This design was run with modified .lib files in place of the original ASAP7 PDK's. Gate delays, capacitances and power were changed (see the excerpt below), so these are not the results of the original ASAP7. The PDK's .lef, .gds and wire RC files are unchanged.

==> src/rtl/fetch_queue.sv <==
// First-word-fall-through {PC, instruction} queue between fetch and decode.
// Head entry is read combinationally; a flush discards every entry in one cycle.
module fetch_queue #(
  parameter int          DEPTH     = 4,
  parameter logic [31:0] NOP_INSTR = 32'h0000_0013,
  localparam int         PTR_W     = $clog2(DEPTH),
  localparam int         CNT_W     = $clog2(DEPTH + 1)
) (
  input  logic             clk,
  input  logic             reset,
  input  logic             flush,
  input  logic             in_valid,
  output logic             in_ready,
  input  logic [31:0]      in_pc,
  input  logic [31:0]      in_instr,
  output logic             out_valid,
  input  logic             out_ready,
  output logic [31:0]      out_pc,
  output logic [31:0]      out_instr,
  output logic [CNT_W-1:0] count
);

  typedef struct packed {
    logic [31:0] pc;
    logic [31:0] instr;
  } entry_t;

  entry_t             mem_q [DEPTH];
  logic [PTR_W-1:0]   rd_ptr_q, rd_ptr_d;
  logic [PTR_W-1:0]   wr_ptr_q, wr_ptr_d;
  logic [CNT_W-1:0]   count_q,  count_d;
  logic               push, pop, wr_en;

  assign in_ready  = (count_q != CNT_W'(DEPTH));
  assign out_valid = (count_q != '0);
  assign out_pc    = out_valid ? mem_q[rd_ptr_q].pc    : 32'h0;
  assign out_instr = out_valid ? mem_q[rd_ptr_q].instr : NOP_INSTR;
  assign count     = count_q;

  assign push  = in_valid  & in_ready;
  assign pop   = out_valid & out_ready;
  // Flush drops the offered entry, so storage is not written that cycle either.
  assign wr_en = push & ~flush & ~reset;

  always_comb begin
    rd_ptr_d = rd_ptr_q;
    wr_ptr_d = wr_ptr_q;
    count_d  = count_q;
    if (flush) begin
      rd_ptr_d = '0;
      wr_ptr_d = '0;
      count_d  = '0;
    end else begin
      if (push) wr_ptr_d = wr_ptr_q + PTR_W'(1);
      if (pop)  rd_ptr_d = rd_ptr_q + PTR_W'(1);
      case ({push, pop})
        2'b10:   count_d = count_q + CNT_W'(1);
        2'b01:   count_d = count_q - CNT_W'(1);
        default: count_d = count_q;
      endcase
    end
  end

  always_ff @(posedge clk) begin
    if (reset) begin
      rd_ptr_q <= '0;
      wr_ptr_q <= '0;
      count_q  <= '0;
    end else begin
      rd_ptr_q <= rd_ptr_d;
      wr_ptr_q <= wr_ptr_d;
      count_q  <= count_d;
    end
  end

  always_ff @(posedge clk) begin
    if (wr_en) mem_q[wr_ptr_q] <= '{pc: in_pc, instr: in_instr};
  end

endmodule

==> config.mk <==
export PLATFORM = asap7
export DESIGN_NAME = fetch_queue
export DESIGN_NICKNAME = d
export VERILOG_FILES = /design/src/rtl/fetch_queue.sv
export SDC_FILE = /design/constraint.sdc
export NUM_CORES = 1
export LEC_CHECK = 0
export BUFFER_PORTS_ARGS = -buffer_cell BUFx2_ASAP7_75t_R
export CORE_AREA = 1 1 20.3 20.5
export CORNER = TC
export DETAILED_ROUTE_END_ITERATION = 12
export DIE_AREA = 0 0 21.3 21.5
export GPL_ROUTABILITY_DRIVEN = 0
export GPL_TIMING_DRIVEN = 1
export PLACE_DENSITY = 0.76
export SYNTH_ARGS = -nofsm -noshare
export SYNTH_HDL_FRONTEND = slang
export SYNTH_SLANG_ARGS = --single-unit
export TC_NLDM_LIB_FILES = /design/modified/asap7sc7p5t_AO_RVT_TT_nldm_211120.lib /design/modified/asap7sc7p5t_INVBUF_RVT_TT_nldm_220122.lib /design/modified/asap7sc7p5t_OA_RVT_TT_nldm_211120.lib /design/modified/asap7sc7p5t_SIMPLE_RVT_TT_nldm_211120.lib /design/modified/asap7sc7p5t_SEQ_RVT_TT_nldm_220123.lib
export TNS_END_PERCENT = 10
==> constraint.sdc <==
# times in ps, capacitances in fF
create_clock -name clk -period 340 [get_ports clk]
set_clock_uncertainty 20 [all_clocks]
set_input_delay 68 -clock clk [delete_from_list [all_inputs] [get_ports clk]]
set_output_delay 68 -clock clk [all_outputs]
set_load 2 [all_outputs]
==> asap7_excerpts/config.mk <==
# Some lines of asap7/config.mk
# The design's config.mk overrides what is set with ?=.
export DONT_USE_CELLS          = *x1p*_ASAP7* *xp*_ASAP7*
export DONT_USE_CELLS          += SDF* ICG*
export MIN_ROUTING_LAYER       ?= M2
export MIN_CLK_ROUTING_LAYER   ?= M4
export MAX_ROUTING_LAYER       ?= M7
==> asap7_excerpts/tech.lef <==
# Some lines of asap7/lef/asap7_tech_1x_201209.lef
LAYER M1
  TYPE ROUTING ;
  DIRECTION VERTICAL ;
  PITCH 0.036 ;
  WIDTH 0.018 ;
END M1
LAYER M2
  TYPE ROUTING ;
  DIRECTION HORIZONTAL ;
  WIDTH 0.018 ;
  PITCH 0.045 0.036 ;
END M2
LAYER M3
  TYPE ROUTING ;
  DIRECTION VERTICAL ;
  PITCH 0.036 ;
  WIDTH 0.018 ;
END M3
LAYER M4
  TYPE ROUTING ;
  DIRECTION HORIZONTAL ;
  PITCH 0.048 ;
  WIDTH 0.024 ;
END M4
LAYER M5
  TYPE ROUTING ;
  DIRECTION VERTICAL ;
  PITCH 0.048 ;
  WIDTH 0.024 ;
END M5
LAYER M6
  TYPE ROUTING ;
  DIRECTION HORIZONTAL ;
  PITCH 0.064 ;
  WIDTH 0.032 ;
END M6
LAYER M7
  TYPE ROUTING ;
  DIRECTION VERTICAL ;
  PITCH 0.064 ;
  WIDTH 0.032 ;
  TYPE ROUTING ;
  DIRECTION VERTICAL ;
END M7
# Some lines of asap7/lef/asap7sc7p5t_28_R_1x_220121a.lef
SITE asap7sc7p5t
  CLASS CORE ;
  SIZE 0.054 BY 0.270 ;
END asap7sc7p5t
==> asap7_excerpts/setRC.tcl <==
# Some lines of asap7/setRC.tcl
# Resistance in kohm and capacitance in fF, per um of wire. Final timing uses extracted values instead.
set_layer_rc -layer M2 -resistance 4.62311E-02 -capacitance 1.84542E-01
set_layer_rc -layer M3 -resistance 3.63251E-02 -capacitance 1.53955E-01
set_layer_rc -layer M4 -resistance 2.03083E-02 -capacitance 1.89434E-01
set_layer_rc -layer M5 -resistance 1.93005E-02 -capacitance 1.71593E-01
set_layer_rc -layer M6 -resistance 1.18619E-02 -capacitance 1.76146E-01
set_layer_rc -layer M7 -resistance 1.25311E-02 -capacitance 1.47030E-01
set_wire_rc -signal -resistance 3.23151E-02 -capacitance 1.73323E-01
set_wire_rc -clock -resistance 5.13971E-02 -capacitance 1.44549E-01
==> asap7_excerpts/modified/cells.lib <==
/* modified .lib: these are not the original PDK's values */
/* An excerpt, not the whole library; the values are the modified ones that the flow read. It holds,
   for a selection of cell families, the type with the most instances after synthesis of run 1. It
   also covers part of the worst setup path after layout of run 1. Delay tables are given for some
   arcs of that path, cut to the rows and columns near its slews and loads. Of an arc's conditions,
   only those that set its delay on the path are kept. Further tables are examples, with their first
   few index points only. All files have the units and conditions of the first. Other cells,
   attributes and tables are omitted. */
/* /design/modified/asap7sc7p5t_AO_RVT_TT_nldm_211120.lib (modified) */
library (asap7sc7p5t_AO_RVT_TT_nldm_211120) {
  delay_model : table_lookup;
  capacitive_load_unit (1,ff);
  leakage_power_unit : "1pW";
  time_unit : "1ps";
  voltage_unit : "1V";
  input_threshold_pct_fall : 50;
  input_threshold_pct_rise : 50;
  nom_voltage : 0.7;
  output_threshold_pct_fall : 50;
  output_threshold_pct_rise : 50;
  slew_lower_threshold_pct_fall : 10;
  slew_lower_threshold_pct_rise : 10;
  slew_upper_threshold_pct_fall : 90;
  slew_upper_threshold_pct_rise : 90;
  lu_table_template (delay_template_7x7_x1) {
    variable_1 : input_net_transition;
    variable_2 : total_output_net_capacitance;
  }
  cell (AO21x1_ASAP7_75t_R) {
    area : 0.08748;
    leakage_power () {
      value : 105.56;
    }
    pin (Y) {
      direction : output;
      function : "(A1 * A2) + (B)";
      timing () {
        related_pin : "A1";
        timing_sense : positive_unate;
        timing_type : combinational;
        cell_rise (delay_template_7x7_x1) {
          index_1 ("5, 10");
          index_2 ("0.72, 1.44");
          values ( \
            "13.7994, 16.5078", \
            "14.7163, 17.4234" \
          );
        }
      }
    }
    pin (A1) {
      direction : input;
      capacitance : 0.494862;
    }
    pin (A2) {
      direction : input;
      capacitance : 0.507318;
    }
    pin (B) {
      direction : input;
      capacitance : 0.507956;
    }
  }
}
/* /design/modified/asap7sc7p5t_INVBUF_RVT_TT_nldm_220122.lib (modified) */
library (asap7sc7p5t_INVBUF_RVT_TT_nldm_211120) {
  lu_table_template (delay_template_7x7_x1) {
    variable_1 : input_net_transition;
    variable_2 : total_output_net_capacitance;
  }
  cell (BUFx12f_ASAP7_75t_R) {
    area : 0.26244;
    pin (Y) {
      direction : output;
      function : "A";
      timing () {
        related_pin : "A";
        timing_sense : positive_unate;
        timing_type : combinational;
        cell_fall (delay_template_7x7_x1) {
          index_1 ("20, 40, 80");
          index_2 ("11.52, 23.04");
          values ( \
            "23.7409, 27.6312", \
            "29.7247, 33.7225", \
            "38.0092, 42.1868" \
          );
        }
      }
    }
    pin (A) {
      direction : input;
      capacitance : 2.22574;
    }
  }
  cell (BUFx2_ASAP7_75t_R) {
    area : 0.0729;
    leakage_power () {
      value : 100.955;
    }
    pin (Y) {
      direction : output;
      function : "A";
      timing () {
        related_pin : "A";
        timing_sense : positive_unate;
        timing_type : combinational;
        cell_rise (delay_template_7x7_x1) {
          index_1 ("5, 10");
          index_2 ("1.44, 2.88, 5.76");
          values ( \
            "16.9677, 20.2898, 26.2761", \
            "18.7488, 22.0011, 28.0971" \
          );
        }
      }
    }
    pin (A) {
      direction : input;
      capacitance : 0.507565;
    }
  }
  cell (INVx1_ASAP7_75t_R) {
    area : 0.04374;
    leakage_power () {
      value : 45.0197;
    }
    pin (Y) {
      direction : output;
      function : "!A";
      timing () {
        related_pin : "A";
        timing_sense : negative_unate;
        timing_type : combinational;
        cell_rise (delay_template_7x7_x1) {
          index_1 ("5, 10, 20");
          index_2 ("0.72, 1.44, 2.88");
          values ( \
            "5.73293, 8.16824, 12.9277", \
            "7.22047, 9.6412, 14.3697", \
            "9.62236, 12.6729, 17.5666" \
          );
        }
      }
    }
    pin (A) {
      direction : input;
      capacitance : 0.526939;
    }
  }
}
/* /design/modified/asap7sc7p5t_OA_RVT_TT_nldm_211120.lib (modified) */
library (asap7sc7p5t_OA_RVT_TT_nldm_211120) {
  lu_table_template (delay_template_7x7_x1) {
    variable_1 : input_net_transition;
    variable_2 : total_output_net_capacitance;
  }
  power_lut_template (power_template_7x7_x1) {
    variable_1 : input_transition_time;
    variable_2 : total_output_net_capacitance;
  }
  cell (OA211x2_ASAP7_75t_R) {
    area : 0.11664;
    leakage_power () {
      value : 82.3919;
    }
    pin (Y) {
      direction : output;
      function : "(A1 * B * C) + (A2 * B * C)";
      timing () {
        related_pin : "B";
        timing_sense : positive_unate;
        timing_type : combinational;
        when : "(A1 * !A2 * C)";
        cell_rise (delay_template_7x7_x1) {
          index_1 ("5, 10, 20");
          index_2 ("1.44, 2.88, 5.76");
          values ( \
            "19.3549, 22.3402, 27.3216", \
            "20.2749, 23.2572, 28.2413", \
            "21.997, 24.9778, 29.957" \
          );
        }
      }
      internal_power () {
        related_pin : "C";
        when : "(!A1 * A2 * B)";
        rise_power (power_template_7x7_x1) {
          index_1 ("5, 10, 20");
          index_2 ("1.44, 2.88");
          values ( \
            "0.138663, 0.143217", \
            "0.13721, 0.141868", \
            "0.136176, 0.140476" \
          );
        }
      }
    }
    pin (A1) {
      direction : input;
      capacitance : 0.409997;
    }
    pin (A2) {
      direction : input;
      capacitance : 0.434203;
    }
    pin (B) {
      direction : input;
      capacitance : 0.330802;
    }
    pin (C) {
      direction : input;
      capacitance : 0.339741;
    }
  }
  cell (OA21x2_ASAP7_75t_R) {
    area : 0.10206;
    pin (Y) {
      direction : output;
      function : "(A1 * B) + (A2 * B)";
      timing () {
        related_pin : "A1";
        timing_sense : positive_unate;
        timing_type : combinational;
        cell_rise (delay_template_7x7_x1) {
          index_1 ("5, 10");
          index_2 ("1.44, 2.88");
          values ( \
            "15.1451, 17.7931", \
            "16.2372, 18.8834" \
          );
        }
      }
    }
    pin (A1) {
      direction : input;
      capacitance : 0.465935;
    }
    pin (A2) {
      direction : input;
      capacitance : 0.491308;
    }
    pin (B) {
      direction : input;
      capacitance : 0.481029;
    }
  }
}
/* /design/modified/asap7sc7p5t_SIMPLE_RVT_TT_nldm_211120.lib (modified) */
library (asap7sc7p5t_SIMPLE_RVT_TT_nldm_211120) {
  lu_table_template (delay_template_7x7_x1) {
    variable_1 : input_net_transition;
    variable_2 : total_output_net_capacitance;
  }
  power_lut_template (power_template_7x7_x1) {
    variable_1 : input_transition_time;
    variable_2 : total_output_net_capacitance;
  }
  cell (AND3x1_ASAP7_75t_R) {
    area : 0.08748;
    leakage_power () {
      value : 60.456;
    }
    pin (Y) {
      direction : output;
      function : "(A * B * C)";
      timing () {
        related_pin : "A";
        timing_sense : positive_unate;
        timing_type : combinational;
        cell_rise (delay_template_7x7_x1) {
          index_1 ("5, 10, 20");
          index_2 ("0.72, 1.44, 2.88");
          values ( \
            "18.6177, 21.8328, 27.3311", \
            "19.7192, 22.9744, 28.4095", \
            "22.1553, 25.317, 30.8057" \
          );
        }
      }
      internal_power () {
        related_pin : "C";
        rise_power (power_template_7x7_x1) {
          index_1 ("5, 10");
          index_2 ("0.72, 1.44, 2.88");
          values ( \
            "0.0894193, 0.0933199, 0.0975124", \
            "0.0864788, 0.0902007, 0.0944183" \
          );
        }
      }
    }
    pin (A) {
      direction : input;
      capacitance : 0.483599;
    }
    pin (B) {
      direction : input;
      capacitance : 0.453472;
    }
    pin (C) {
      direction : input;
      capacitance : 0.452878;
    }
  }
  cell (NAND2x1_ASAP7_75t_R) {
    area : 0.08748;
    leakage_power () {
      value : 73.9008;
    }
    pin (Y) {
      direction : output;
      function : "(!A) + (!B)";
      timing () {
        related_pin : "B";
        timing_sense : negative_unate;
        timing_type : combinational;
        cell_rise (delay_template_7x7_x1) {
          index_1 ("10, 20, 40");
          index_2 ("0.72, 1.44");
          values ( \
            "12.7025, 16.4608", \
            "16.6355, 20.9749", \
            "22.2199, 28.1404" \
          );
        }
      }
    }
    pin (A) {
      direction : input;
      capacitance : 0.861459;
    }
    pin (B) {
      direction : input;
      capacitance : 0.861588;
    }
  }
  cell (NOR2x1_ASAP7_75t_R) {
    area : 0.08748;
    leakage_power () {
      value : 50.8789;
    }
    pin (Y) {
      direction : output;
      function : "(!A * !B)";
      timing () {
        related_pin : "A";
        timing_sense : negative_unate;
        timing_type : combinational;
        cell_rise (delay_template_7x7_x1) {
          index_1 ("5, 10");
          index_2 ("0.72, 1.44");
          values ( \
            "6.93212, 9.02769", \
            "8.05518, 10.1673" \
          );
        }
      }
    }
    pin (A) {
      direction : input;
      capacitance : 1.16158;
    }
    pin (B) {
      direction : input;
      capacitance : 1.17993;
    }
  }
  cell (OR3x1_ASAP7_75t_R) {
    area : 0.08748;
    leakage_power () {
      value : 69.1505;
    }
    pin (Y) {
      direction : output;
      function : "(A) + (B) + (C)";
      timing () {
        related_pin : "A";
        timing_sense : positive_unate;
        timing_type : combinational;
        cell_rise (delay_template_7x7_x1) {
          index_1 ("5, 10");
          index_2 ("0.72, 1.44");
          values ( \
            "11.9742, 14.7285", \
            "13.4824, 16.2314" \
          );
        }
      }
    }
    pin (A) {
      direction : input;
      capacitance : 0.550103;
    }
    pin (B) {
      direction : input;
      capacitance : 0.514348;
    }
    pin (C) {
      direction : input;
      capacitance : 0.514614;
    }
  }
  cell (XOR2x2_ASAP7_75t_R) {
    area : 0.16038;
    leakage_power () {
      value : 107.683;
    }
    pin (Y) {
      direction : output;
      function : "(A * !B) + (!A * B)";
      timing () {
        related_pin : "A";
        timing_sense : positive_unate;
        timing_type : combinational;
        when : "!B";
        cell_rise (delay_template_7x7_x1) {
          index_1 ("5, 10, 20");
          index_2 ("1.44, 2.88");
          values ( \
            "16.798, 19.6469", \
            "17.6777, 20.5247", \
            "19.3088, 22.1425" \
          );
        }
      }
    }
    pin (A) {
      direction : input;
      capacitance : 1.01292;
    }
    pin (B) {
      direction : input;
      capacitance : 1.06923;
    }
  }
}
/* /design/modified/asap7sc7p5t_SEQ_RVT_TT_nldm_220123.lib (modified) */
library (asap7sc7p5t_SEQ_RVT_TT_nldm_220123) {
  lu_table_template (delay_template_7x7) {
    variable_1 : input_net_transition;
    variable_2 : total_output_net_capacitance;
  }
  power_lut_template (passive_power_template_7x1) {
    variable_1 : input_transition_time;
  }
  cell (DFFHQNx1_ASAP7_75t_R) {
    area : 0.2916;
    leakage_power () {
      value : 110.274;
    }
    pin (QN) {
      direction : output;
      function : "IQN";
    }
    pin (CLK) {
      direction : input;
      capacitance : 0.465241;
      internal_power () {
        when : "(!D * !QN)";
        fall_power (passive_power_template_7x1) {
          index_1 ("5, 10, 20");
          values ( \
            "0.384471, 0.382171, 0.378219" \
          );
        }
      }
    }
    pin (D) {
      direction : input;
      capacitance : 0.547646;
    }
    ff (IQN,IQNN) {
      clocked_on : "CLK";
      next_state : "!D";
    }
  }
  cell (DFFHQNx3_ASAP7_75t_R) {
    area : 0.32076;
    pin (QN) {
      direction : output;
      function : "IQN";
      timing () {
        related_pin : "CLK";
        timing_sense : non_unate;
        timing_type : rising_edge;
        cell_fall (delay_template_7x7) {
          index_1 ("10, 20");
          index_2 ("2.88, 5.76");
          values ( \
            "75.9343, 84.2093", \
            "79.4292, 87.7034" \
          );
        }
      }
    }
    pin (CLK) {
      direction : input;
      capacitance : 0.465757;
    }
    pin (D) {
      direction : input;
      capacitance : 0.547506;
    }
    ff (IQN,IQNN) {
      clocked_on : "CLK";
      next_state : "!D";
    }
  }
}
(results with the modified .lib)
* Word-level counts from Yosys, hierarchy flattened
Memory sizes are Yosys's and may differ from the RTL's. A register that Yosys moved wholly into a read port is not among the register bits.
Cells that the tools add are included.
** Storage, ports and cells
- Register bits :: 7
- Output and inout port bits :: 69
- Input bits :: 69
- ROM bits :: 0
- Memories :: 1
- Latch bits :: 0
- RAM bits :: 256
** Memory list
- mem_q :: words 4, width 64, rd ports 1, clocked after memory_dff 1, write ports 1, line 28 : entry_t mem_q [DEPTH];
** Operators by class
- Magnitude comparators :: 0
- Bitwise operators :: 6
- Equality and inequality tests :: 3
- Reduce and logical (&&, ||, !) cells :: 3
- Multipliers :: 0
- Muxes and demuxes :: 7
- Divide/modulo/power cells :: 0
- Shift operators :: 0
- Add/subtract/negate cells :: 4
** Operators by type and width (number)
- $mux W32 :: 2
- $pmux W3 S2 :: 1
- $add A2 B1 Y2 const B :: 2
- $and A1 B1 Y1 :: 4
- $mux W2 :: 2
- $add A3 B1 Y3 const B :: 1
- $ne A3 B3 Y1 const B :: 1
- $reduce_bool A3 Y1 :: 1
- $sub A3 B1 Y3 const B :: 1
- $eq A2 B1 Y1 const B :: 1
- $eq A2 B2 Y1 const B :: 1
- $mux W1 :: 2
- $not A1 Y1 :: 2
- $reduce_bool A2 Y1 :: 1
- $reduce_or A2 Y1 :: 1

* Depth between registers and ports, before layout
Gate-level depths: netlist of run 1.
- Depth in word-level cells :: 6
- Mapped depth :: 6
- Gate-level depth less buffers :: 5

* Least setup slack after synthesis of run 1
Ideal clock, no wire load.
- Kind :: reg2out
- From :: reg (tool-made name)
- To :: out out_instr[10]
- Slack :: 66.4 ps
- Buffers on the path :: 2
- Stages on the path, launching flop included :: 6
- Data arrival time :: 185.6 ps
- Cells stage by stage :: DFFHQNx1 BUFx2 BUFx2 NAND2x1 OA211x2 OA21x2
** RTL lines
- to (decl) :: line 19 : output logic [31:0] out_instr,

* Use of the excerpt's cells after synthesis of run 1
** Instances and area
- INVx1 :: number 266, area 11.635 um^2
- DFFHQNx1 :: number 265, area 77.274 um^2
- AND3x1 :: number 196, area 17.146 um^2
- AO21x1 :: number 138, area 12.072 um^2
- NAND2x1 :: number 133, area 11.635 um^2
- OA211x2 :: number 131, area 15.280 um^2
- BUFx2 :: number 80, area 5.832 um^2
- NOR2x1 :: number 67, area 5.861 um^2
- OA21x2 :: number 65, area 6.634 um^2
- OR3x1 :: number 5, area 0.437 um^2
- XOR2x2 :: number 1, area 0.160 um^2
- other types (13) :: number 178, area 18.692 um^2
- total :: number 1525, area 182.658 um^2

* Slew, load and delay along the final worst setup path of run 1
Extracted parasitics: loads include the wires, and delays are computed at the effective capacitance, not at the whole load.
** Launch
- Kind :: reg2out
- Clock arrival at the launching flip-flop :: 91.2 ps
** Arcs
- DFFHQNx3 :: timing arc CLK -> QN, edges rise -> fall, input wire delay 0.0 ps, input slew 15.3 ps, load capacitance 5.69 fF, arc delay 85.7 ps, output arrival 177.0 ps
- BUFx12f :: timing arc A -> Y, edges fall -> fall, input wire delay 0.3 ps, input slew 41.8 ps, load capacitance 16.61 fF, arc delay 29.9 ps, output arrival 207.2 ps
- BUFx12f :: timing arc A -> Y, edges fall -> fall, input wire delay 5.1 ps, input slew 24.0 ps, load capacitance 19.25 fF, arc delay 24.9 ps, output arrival 237.2 ps
- NAND2x1 :: timing arc B -> Y, edges fall -> rise, input wire delay 6.2 ps, input slew 27.2 ps, load capacitance 0.48 fF, arc delay 17.0 ps, output arrival 260.3 ps
- OA211x2 :: timing arc B -> Y, edges rise -> rise, input wire delay 0.0 ps, input slew 19.2 ps, load capacitance 0.68 fF, arc delay 20.3 ps, output arrival 280.7 ps
- OA21x2 :: timing arc A1 -> Y, edges rise -> rise, input wire delay 0.1 ps, input slew 9.0 ps, load capacitance 0.80 fF, arc delay 14.8 ps, output arrival 295.6 ps
- BUFx2 :: timing arc A -> Y, edges rise -> rise, input wire delay 0.1 ps, input slew 7.7 ps, load capacitance 2.42 fF, arc delay 20.0 ps, output arrival 315.6 ps
** End of the path
- Data arrival time :: 316.0 ps
- Required time :: 252.0 ps
- Slack :: -64.0 ps

(results with the modified .lib)
==> results.json, run 1 <==
{
  "run_status": "finished with violations",
  "violations": "negative setup slack",
  "synth_largest_area_cell": "DFFHQNx1",
  "p_per_area_nw_per_um2": 7890,
  "vias_per_cell": 7.07,
  "rsz0062_at_grt": "yes",
  "p_int_mw": 1.15,
  "core_region_area_um2": 369,
  "die_x_um": 21.3,
  "synth_area_leaders": "DFFHQNx1 (42%), AND3x1 (9.4%), OA211x2 (8.4%)",
  "cts_htree_levels": 2,
  "grt_use_total_pct": 10.6,
  "highest_layer": "M5",
  "synth_top_area_share_pct": 42.3,
  "ant_nets": 0,
  "synthToLayoutAreaGrowth_pct": 18.0,
  "fill_cells": 1965,
  "maxCapViolCount": 0,
  "critPathLaunchType": "register",
  "drt_iter0_markers": 335,
  "cp_cell_sequence": "BUFx12f > BUFx12f > NAND2x1 > OA211x2 > OA21x2 > BUFx2",
  "pwr-share-seq_pct": 47.4,
  "swShare_pct": 32.3,
  "path_common_cell": "BUFx12f",
  "m2_length_um": 1540,
  "hold_class": "input pin to register",
  "final_net_count": 1884,
  "initial_core_util_pct": 49.6,
  "synthDistinctLibCells": 24,
  "worst_pin_slew_ps": 139,
  "clock-sinks": 265,
  "async_reset_ff_share_pct": 0,
  "synth_nets": 1594,
  "rows": 71,
  "finalSetupViolations": 65,
  "cts-root-buf": "BUFx4",
  "num_io_pins": 138,
  "clk_pin_slew_ps": 15,
  "num_antenna_cells": 0,
  "port_buffers": 137,
  "holdWs_ps": 5.69,
  "grt_overflow_total": 0,
  "synth_cells": 1525,
  "clk_path_buf_depth": 3,
  "required_ps": 252,
  "placed_area_um2": 191,
  "peakVddDrop_mv": 2.19,
  "critPathMaxFanout": 22,
  "fin_crit_sh_pct": 119,
  "hold_viol": 0,
  "die_y_um": 21.5,
  "slowest_delay_ps": 86,
  "max_freq_ghz": 2.48,
  "drc": 0,
  "grt_start_max_net_pins": 73,
  "vias": 13985,
  "yosys_register_bits": 265,
  "clkPwrFrac_pct": 33.9,
  "synth_common_cells": "INVx1 (266), DFFHQNx1 (265), AND3x1 (196), AO21x1 (138), NAND2x1 (133)",
  "timing.final.ws_setup_ps": -64.0,
  "cts_tree": "built",
  "slowest_stage": "DFFHQNx3",
  "synth_warnings": 1,
  "clock_latency_ps": 92,
  "power.leakage_nw": 138,
  "route.m3.wl_um": 1980,
  "wl_um": 4080,
  "place_hpwl_um": 2290,
  "grt_pass1_wl_um": 6370,
  "arrival_ps": 316,
  "netlist_area_um2": 183,
  "layout-drive-gt1-share_pct": 41.9,
  "fin_crit_ps": 404,
  "slew_headroom_pct": 56.7,
  "ys.flop_type": "DFFHQNx1",
  "final_max_slew_viol_count": 0,
  "grt_pass1_vias": 12936,
  "fp.dieArea_um2": 458,
  "path_class": "register to output port",
  "critPathCaptureType": "output port",
  "pwr-share-comb_pct": 18.7,
  "r2r_slack_ps": 36,
  "post_drt_wl_per_cell_um": 2.06,
  "firstDrtPassIters": 4,
  "ys_seq_area_share_pct": 42.3,
  "p_sw_mw": 0.548,
  "avgSynthCellArea_um2": 0.120,
  "yosys.cell_count.top_type": "INVx1",
  "cts_buffers": 35,
  "final_cell_area_um2": 216,
  "wl_m4_um": 444
}
[per-layer routing]
metal	vias up	track usage, %
M1	5581	-
M2	7387	24.7
M3	878	22.0
M4	139	2.52
M5	0	2.24
M6	0	0
M7	-	0
[sequential cells by signal, summed over array words and instances (netlist names), named ones only]
name	flops
mem_q	256
wr_ptr_q	2
rd_ptr_q	2
count	3
[cell families (layout without fill, tap and decap cells)]
family,Yosys count,in the layout,synth area share [%]
xor gates and xnor gates,1,1,0.0878
DFF,265,265,42.3
AOI/OAI and AO/OA,458,458,25.6
buffers and inverters,390,701,12.2
and+or+nand+nor,411,411,19.8
[layout make-up]
type	count	area (um2)	share of cell area (%)
clock inverters	2	0.146	0.0676
clock buffers	56	7.93	3.68
multi-input cells	870	83.5	38.7
inverters	267	11.7	5.42
flip-flops and latches	265	77.3	35.9
repair buffers	376	30.9	14.3
well taps	142	4.14	1.92
[timing repair]
action,CTS,global route
setup buffers,4,1
endpoints found under the hold margin,264,63
hold buffers,157,35
gates resized for setup,30,12
setup endpoints to repair,65,65
cloned,1,1
[worst max-delay path: cells and delay by family, from the launching register on]
family / cells / cell delay [ps]
buffers and inverters: 3 / 75
AO/OA/AOI/OAI: 2 / 35
flip-flops: 1 / 86
AND/OR/NAND/NOR: 1 / 17
[stage by stage]
step / power (mW) / worst slack [ps] / cells / setup TNS [ps] / util [%]
floorplan: 1.05 / 66.4 / 1525 / 0 / -
global placement: 1.10 / 28.1 / 1721 / 0 / 51.8
detailed placement: 1.11 / 26.4 / 1721 / 0 / 51.8
CTS: 1.70 / -62.7 / 1941 / -3783 / 57.6
global route: 1.76 / -75.3 / 1978 / -4531 / 58.5
finish: 1.70 / -64.0 / 1978 / -3689 / 58.5
[path summary, 6_finish.rpt]
check	startpoint	to	cells after the start
setup reg to reg	count[0]$_SDFFE_PP0P_	mem_q[2][17]$_DFFE_PP_	5
setup / recovery	register	out_pc[29]	6
hold / removal	in_instr[31]	mem_q[1][31]$_DFFE_PP_	4
hold reg to reg	mem_q[2][63]$_DFFE_PP_	mem_q[2][63]$_DFFE_PP_	2
[layout by cell type, fill, tap and decap left out, types with 2 or more instances in the layout]
cell type,count
OA211x2,131
INVx3,2
NOR2x1,67
AND2x2,5
AO21x2,120
BUFx4f,14
BUFx6f,12
BUFx4,5
OA21x2,65
OR3x1,5
OAI21x1,2
NAND2x1,125
DFFHQNx1,263
AO21x1,138
BUFx12f,10
BUFx2,333
NAND2x2,10
BUFx3,25
BUFx8,32
INVx1,266
AND3x1,196
[power groups by stage]
stage | combinational [mW] | sequential (mW) | clock [mW]
6_report | 0.317 | 0.806 | 0.577
5_1_grt | 0.339 | 0.813 | 0.613
4_1_cts | 0.310 | 0.805 | 0.582
3_5_place_dp | 0.284 | 0.823 | 0
3_3_place_gp | 0.281 | 0.822 | 0
2_1_floorplan | 0.237 | 0.816 | 0
No activity file was read; power rests on OpenSTA's default activity.
==> inputs of run 2 (changes only) <==
Settings changed: SLEW_MARGIN set to 30.
Clock period 340 ps to 510 ps, I/O delays scaled along.
(results with the modified .lib)
==> run 2 against run 1 <==
The run now ends clean. Routed wire length is 6.0% lower. Die area stayed put. Non-clock buffer count is 209 lower. Sequential share of layout area is 3.3 points higher. Via count is 7.6% lower. Sequential power is 33% lower. Utilization is 4.9 points lower. Largest cell class unchanged. Largest power group unchanged.
==> results.json, run 2 (synthesis gave the netlist of run 1 again) <==
{
  "clock_latency_ps": 91,
  "regMostFlops": "mem_q",
  "synthToLayoutAreaGrowth_pct": 8.19,
  "clk_path_buf_depth": 3,
  "drt_iter0_markers": 383,
  "wl_m4_um": 414,
  "worst_pin_slew_ps": 177,
  "peakVddDrop_mv": 1.61,
  "hold_viol": 0,
  "cts_htree_levels": 2,
  "firstDrtPassIters": 4,
  "grt_use_total_pct": 9.98,
  "critPathMaxFanout": 71,
  "place_hpwl_um": 2230,
  "cts_tree": "built",
  "port_buffers": 137,
  "wl_um": 3840,
  "layout_commonest_cell": "INVx1",
  "arrival_ps": 361,
  "grt_overflow_total": 0,
  "final_net_count": 1675,
  "finalSetupViolations": 0,
  "rsz0062_at_grt": "no",
  "initial_core_util_pct": 49.6,
  "max_freq_ghz": 2.07,
  "place_ws_ps": 129,
  "rows": 71,
  "path_class": "register to output port",
  "setup_tns_ps": 0,
  "critPathCaptureType": "output port",
  "grt_pass1_wl_um": 5970,
  "fill_cells": 1997,
  "vias": 12924,
  "grt_start_max_net_pins": 77,
  "die_x_um": 21.3,
  "postCtsHoldBufs": 0,
  "num_io_pins": 138,
  "critPathLaunchType": "register",
  "fin_crit_sh_pct": 94.8,
  "core_region_area_um2": 369,
  "placed_area_um2": 189,
  "fin_crit_ps": 483,
  "grt_pass1_vias": 11898,
  "p_total_mw": 1.11,
  "num_antenna_cells": 0,
  "maxCapViolCount": 0,
  "vias_per_cell": 7.30,
  "fp.dieArea_um2": 458,
  "cts_buffers": 35,
  "clock-sinks": 265,
  "die_y_um": 21.5,
  "slew_headroom_pct": 44.8,
  "run_status": "complete, no violations",
  "final_max_slew_viol_count": 0,
  "dp_cells": 1709,
  "route.m3.wl_um": 1820,
  "final_cell_area_um2": 198,
  "largest_register_ffs": 256,
  "m2_length_um": 1470,
  "drc": 0,
  "layout-drive-gt1-share_pct": 34.1,
  "power.leakage_nw": 120,
  "hold_class": "input pin to register",
  "required_ps": 388,
  "cts_resized": 0,
  "ant_nets": 0,
  "clk_pin_slew_ps": 15,
  "timing.final.ws_setup_ps": 26.5,
  "post_drt_wl_per_cell_um": 2.17,
  "p_per_area_nw_per_um2": 5620,
  "fin_cells": 1771,
  "cts_setup_buffers": 0,
  "layout_common_cells": "INVx1 (266), DFFHQNx1 (263), AND3x1 (196), BUFx2 (150), AO21x1 (138)",
  "cts-root-buf": "BUFx4"
}
==> run 2: final timing paths <==
kind,startpoint,end,slack [ps],cells after the start
setup / recovery,register,out_pc[13],27,5
hold / removal,in_pc[26],mem_q[3][58]$_DFFE_PP_,10,2
setup reg to reg,count[0]$_SDFFE_PP0P_,mem_q[2][22]$_DFFE_PP_,193,5
hold reg to reg,rd_ptr_q[0]$_SDFFE_PP0P_,register,36,2
==> run 2: worst max-delay path, cell delays in order, from the launching register on <==
cell and delay, ps:
DFFHQNx3 101, BUFx6f 47, NAND2x1 34, OA211x2 23, OA21x2 14, BUFx2 20
==> run 2: cell type report <==
cell class,count,area [um2],share of cell area [%]
Multi-Input combinational cell,870,83.0,42.0
Clock inverter,2,0.146,0.0738
Timing Repair Buffer,167,13.3,6.72
Sequential cell,265,77.3,39.1
Clock buffer,58,7.99,4.04
Inverter,267,11.7,5.92
Tap cell,142,4.14,2.10
==> run 2: power breakdown <==
part	internal (mW)	switching [mW]
clock	0.167	0.217
sequential	0.493	0.0433
combinational	0.0948	0.0952
total	0.755	0.355
==> run 2: metrics by stage <==
stage	utilization, %	hold slack (ps)
finish	53.6	9.62
floorplan	-	38.5
CTS	53.6	6.05
global route	53.6	2.82
global placement	51.3	36.8
detailed placement	51.3	38.3
==> run 2: metal layers <==
layer  vias to the layer above  GRT usage, %  share of wire (%)
M7                           -             0                  0
M6                           0             0                  0
M5                           0          2.59                3.5
M4                         133          2.81                 11
M3                         754          20.4                 47
M2                        6872          22.9                 38
M1                        5165             -                  -
==> inputs of run 3 (changes only) <==
Clock period 510 ps to 606 ps, I/O delays scaled along.
(results with the modified .lib)
==> run 3 against run 2 <==
Setup slack improved by 40 ps. Die area stayed put. Critical path depth unchanged. Total power decreased by 15%. Critical path type unchanged. Highest routed layer unchanged.
==> results.json, run 3 (synthesis gave the netlist of run 1 again) <==
{
  "post_drt_wl_per_cell_um": 2.18,
  "rows": 71,
  "fin_crit_ps": 540,
  "port_buffers": 137,
  "num_antenna_cells": 0,
  "layout-drive-gt1-share_pct": 34.0,
  "drt_iter0_markers": 328,
  "placed_area_um2": 189,
  "cp_cell_sequence": "BUFx3 > NAND2x1 > OA211x2 > OA21x2 > BUFx2",
  "num_io_pins": 138,
  "timing.rr.end": "mem_q[2][58]$_DFFE_PP_",
  "hold_class": "input pin to register",
  "cp_num_buf_inv": 2,
  "hold_viol": 0,
  "clk_pin_slew_ps": 15,
  "cts_tree": "built",
  "r2r_cells": 5,
  "p_per_area_nw_per_um2": 4760,
  "final_net_count": 1673,
  "holdWs_ps": 29.3,
  "clock-sinks": 265,
  "postCtsHoldBufs": 0,
  "grt_use_total_pct": 9.98,
  "synthToLayoutAreaGrowth_pct": 8.05,
  "grt_overflow_total": 0,
  "run_status": "complete, no violations",
  "max_freq_ghz": 1.85,
  "cts_htree_levels": 2,
  "layout_commonest_cell": "INVx1",
  "cts_buffers": 35,
  "fin_crit_sh_pct": 89.1,
  "ant_nets": 0,
  "slowest_delay_ps": 126,
  "p_total_mw": 0.939,
  "power.leakage_nw": 119,
  "cts_setup_buffers": 0,
  "clk_path_buf_depth": 3,
  "r2r_slack_ps": 211,
  "fin_util_pct": 53.6,
  "endpoint": "out_instr[11]",
  "worstHoldStart": "in_instr[27]",
  "place_hpwl_um": 2290,
  "path_class": "register to output port",
  "firstDrtPassIters": 4,
  "finalSetupViolations": 0,
  "slowest_stage": "DFFHQNx3",
  "maxCapViolCount": 0,
  "worst_pin_slew_ps": 216,
  "r2r-start": "count[0]$_SDFFE_PP0P_",
  "cts_resized": 0,
  "vias": 12875,
  "critPathMaxFanout": 50,
  "critPathCaptureType": "output port",
  "fill_cells": 1986,
  "rsz0062_at_grt": "no",
  "critPathLaunchType": "register",
  "drc": 0,
  "grt_pass1_wl_um": 5980,
  "grt_pass1_vias": 11899,
  "fp.dieArea_um2": 458,
  "final_cell_area_um2": 197,
  "regMostFlops": "mem_q",
  "core_region_area_um2": 369,
  "layout_common_cells": "INVx1 (266), DFFHQNx1 (263), AND3x1 (196), BUFx2 (147), AO21x1 (138)",
  "wl_um": 3860,
  "path_depth": 5,
  "setup_tns_ps": 0,
  "arrival_ps": 399,
  "crit_family": "flip-flops",
  "clock_latency_ps": 92,
  "required_ps": 465,
  "initial_core_util_pct": 49.6,
  "final_max_slew_viol_count": 0,
  "grt_start_max_net_pins": 93,
  "die_x_um": 21.3,
  "peakVddDrop_mv": 1.37,
  "largest_register_ffs": 256,
  "vias_per_cell": 7.28,
  "die_y_um": 21.5,
  "cts-root-buf": "BUFx4",
  "slew_headroom_pct": 32.6
}
[run 3: through the flow]
step	setup WS (ps)	std cells
6_report	66.3	1769
5_1_grt	48.7	1769
4_1_cts	68.1	1767
3_5_place_dp	166	1707
3_3_place_gp	171	1707
2_1_floorplan	279	1525
[run 3: cell type report]
| class | count | area [um2] | area share, % |
|---|---|---|---|
| multi-input cells | 870 | 83.0 | 42.1 |
| flip-flops and latches | 265 | 77.3 | 39.2 |
| repair buffers | 165 | 12.9 | 6.54 |
| inverters | 267 | 11.7 | 5.92 |
| clock buffers | 53 | 7.74 | 3.92 |
| well taps | 142 | 4.14 | 2.10 |
| clock inverters | 7 | 0.525 | 0.266 |
[run 3: worst reg2reg max path: stages (launching register included)]
cell and delay [ps]:
DFFHQNx1 73, NAND2x1 33, OA211x2 63, BUFx3 107
AND3x1 72, AO21x2 14
[run 3: worst min-delay path by stage]
| stage | endpoint | slack, ps | cells past startpoint |
|---|---|---|---|
| 4_1_cts | mem_q[3][4]$_DFFE_PP_ | 25 | 2 |
| 5_1_grt | mem_q[3][6]$_DFFE_PP_ | 23 | 2 |
| 2_1_floorplan | mem_q[2][0]$_DFFE_PP_ | 39 | 2 |
| 6_report | mem_q[3][27]$_DFFE_PP_ | 29 | 2 |
| 3_3_place_gp | register | 37 | 2 |
| 3_5_place_dp | register | 38 | 2 |
[run 3: layer usage]
| metal | vias to the layer above | GRT usage (%) | share of wire (%) | wire (um) |
|---|---|---|---|---|
| M1 | 5161 | - | - | - |
| M2 | 6853 | 22.8 | 39 | 1500 |
| M3 | 708 | 20.6 | 48 | 1850 |
| M4 | 153 | 2.66 | 9.7 | 374 |
| M5 | 0 | 2.42 | 3.5 | 136 |
| M6 | 0 | 0 | 0 | 0 |
| M7 | - | 0 | 0 | 0 |
[run 3: report_power, final]
part           switching (mW)  internal [mW]
registers              0.0366          0.415
logic                  0.0805         0.0797
clock network           0.186          0.141
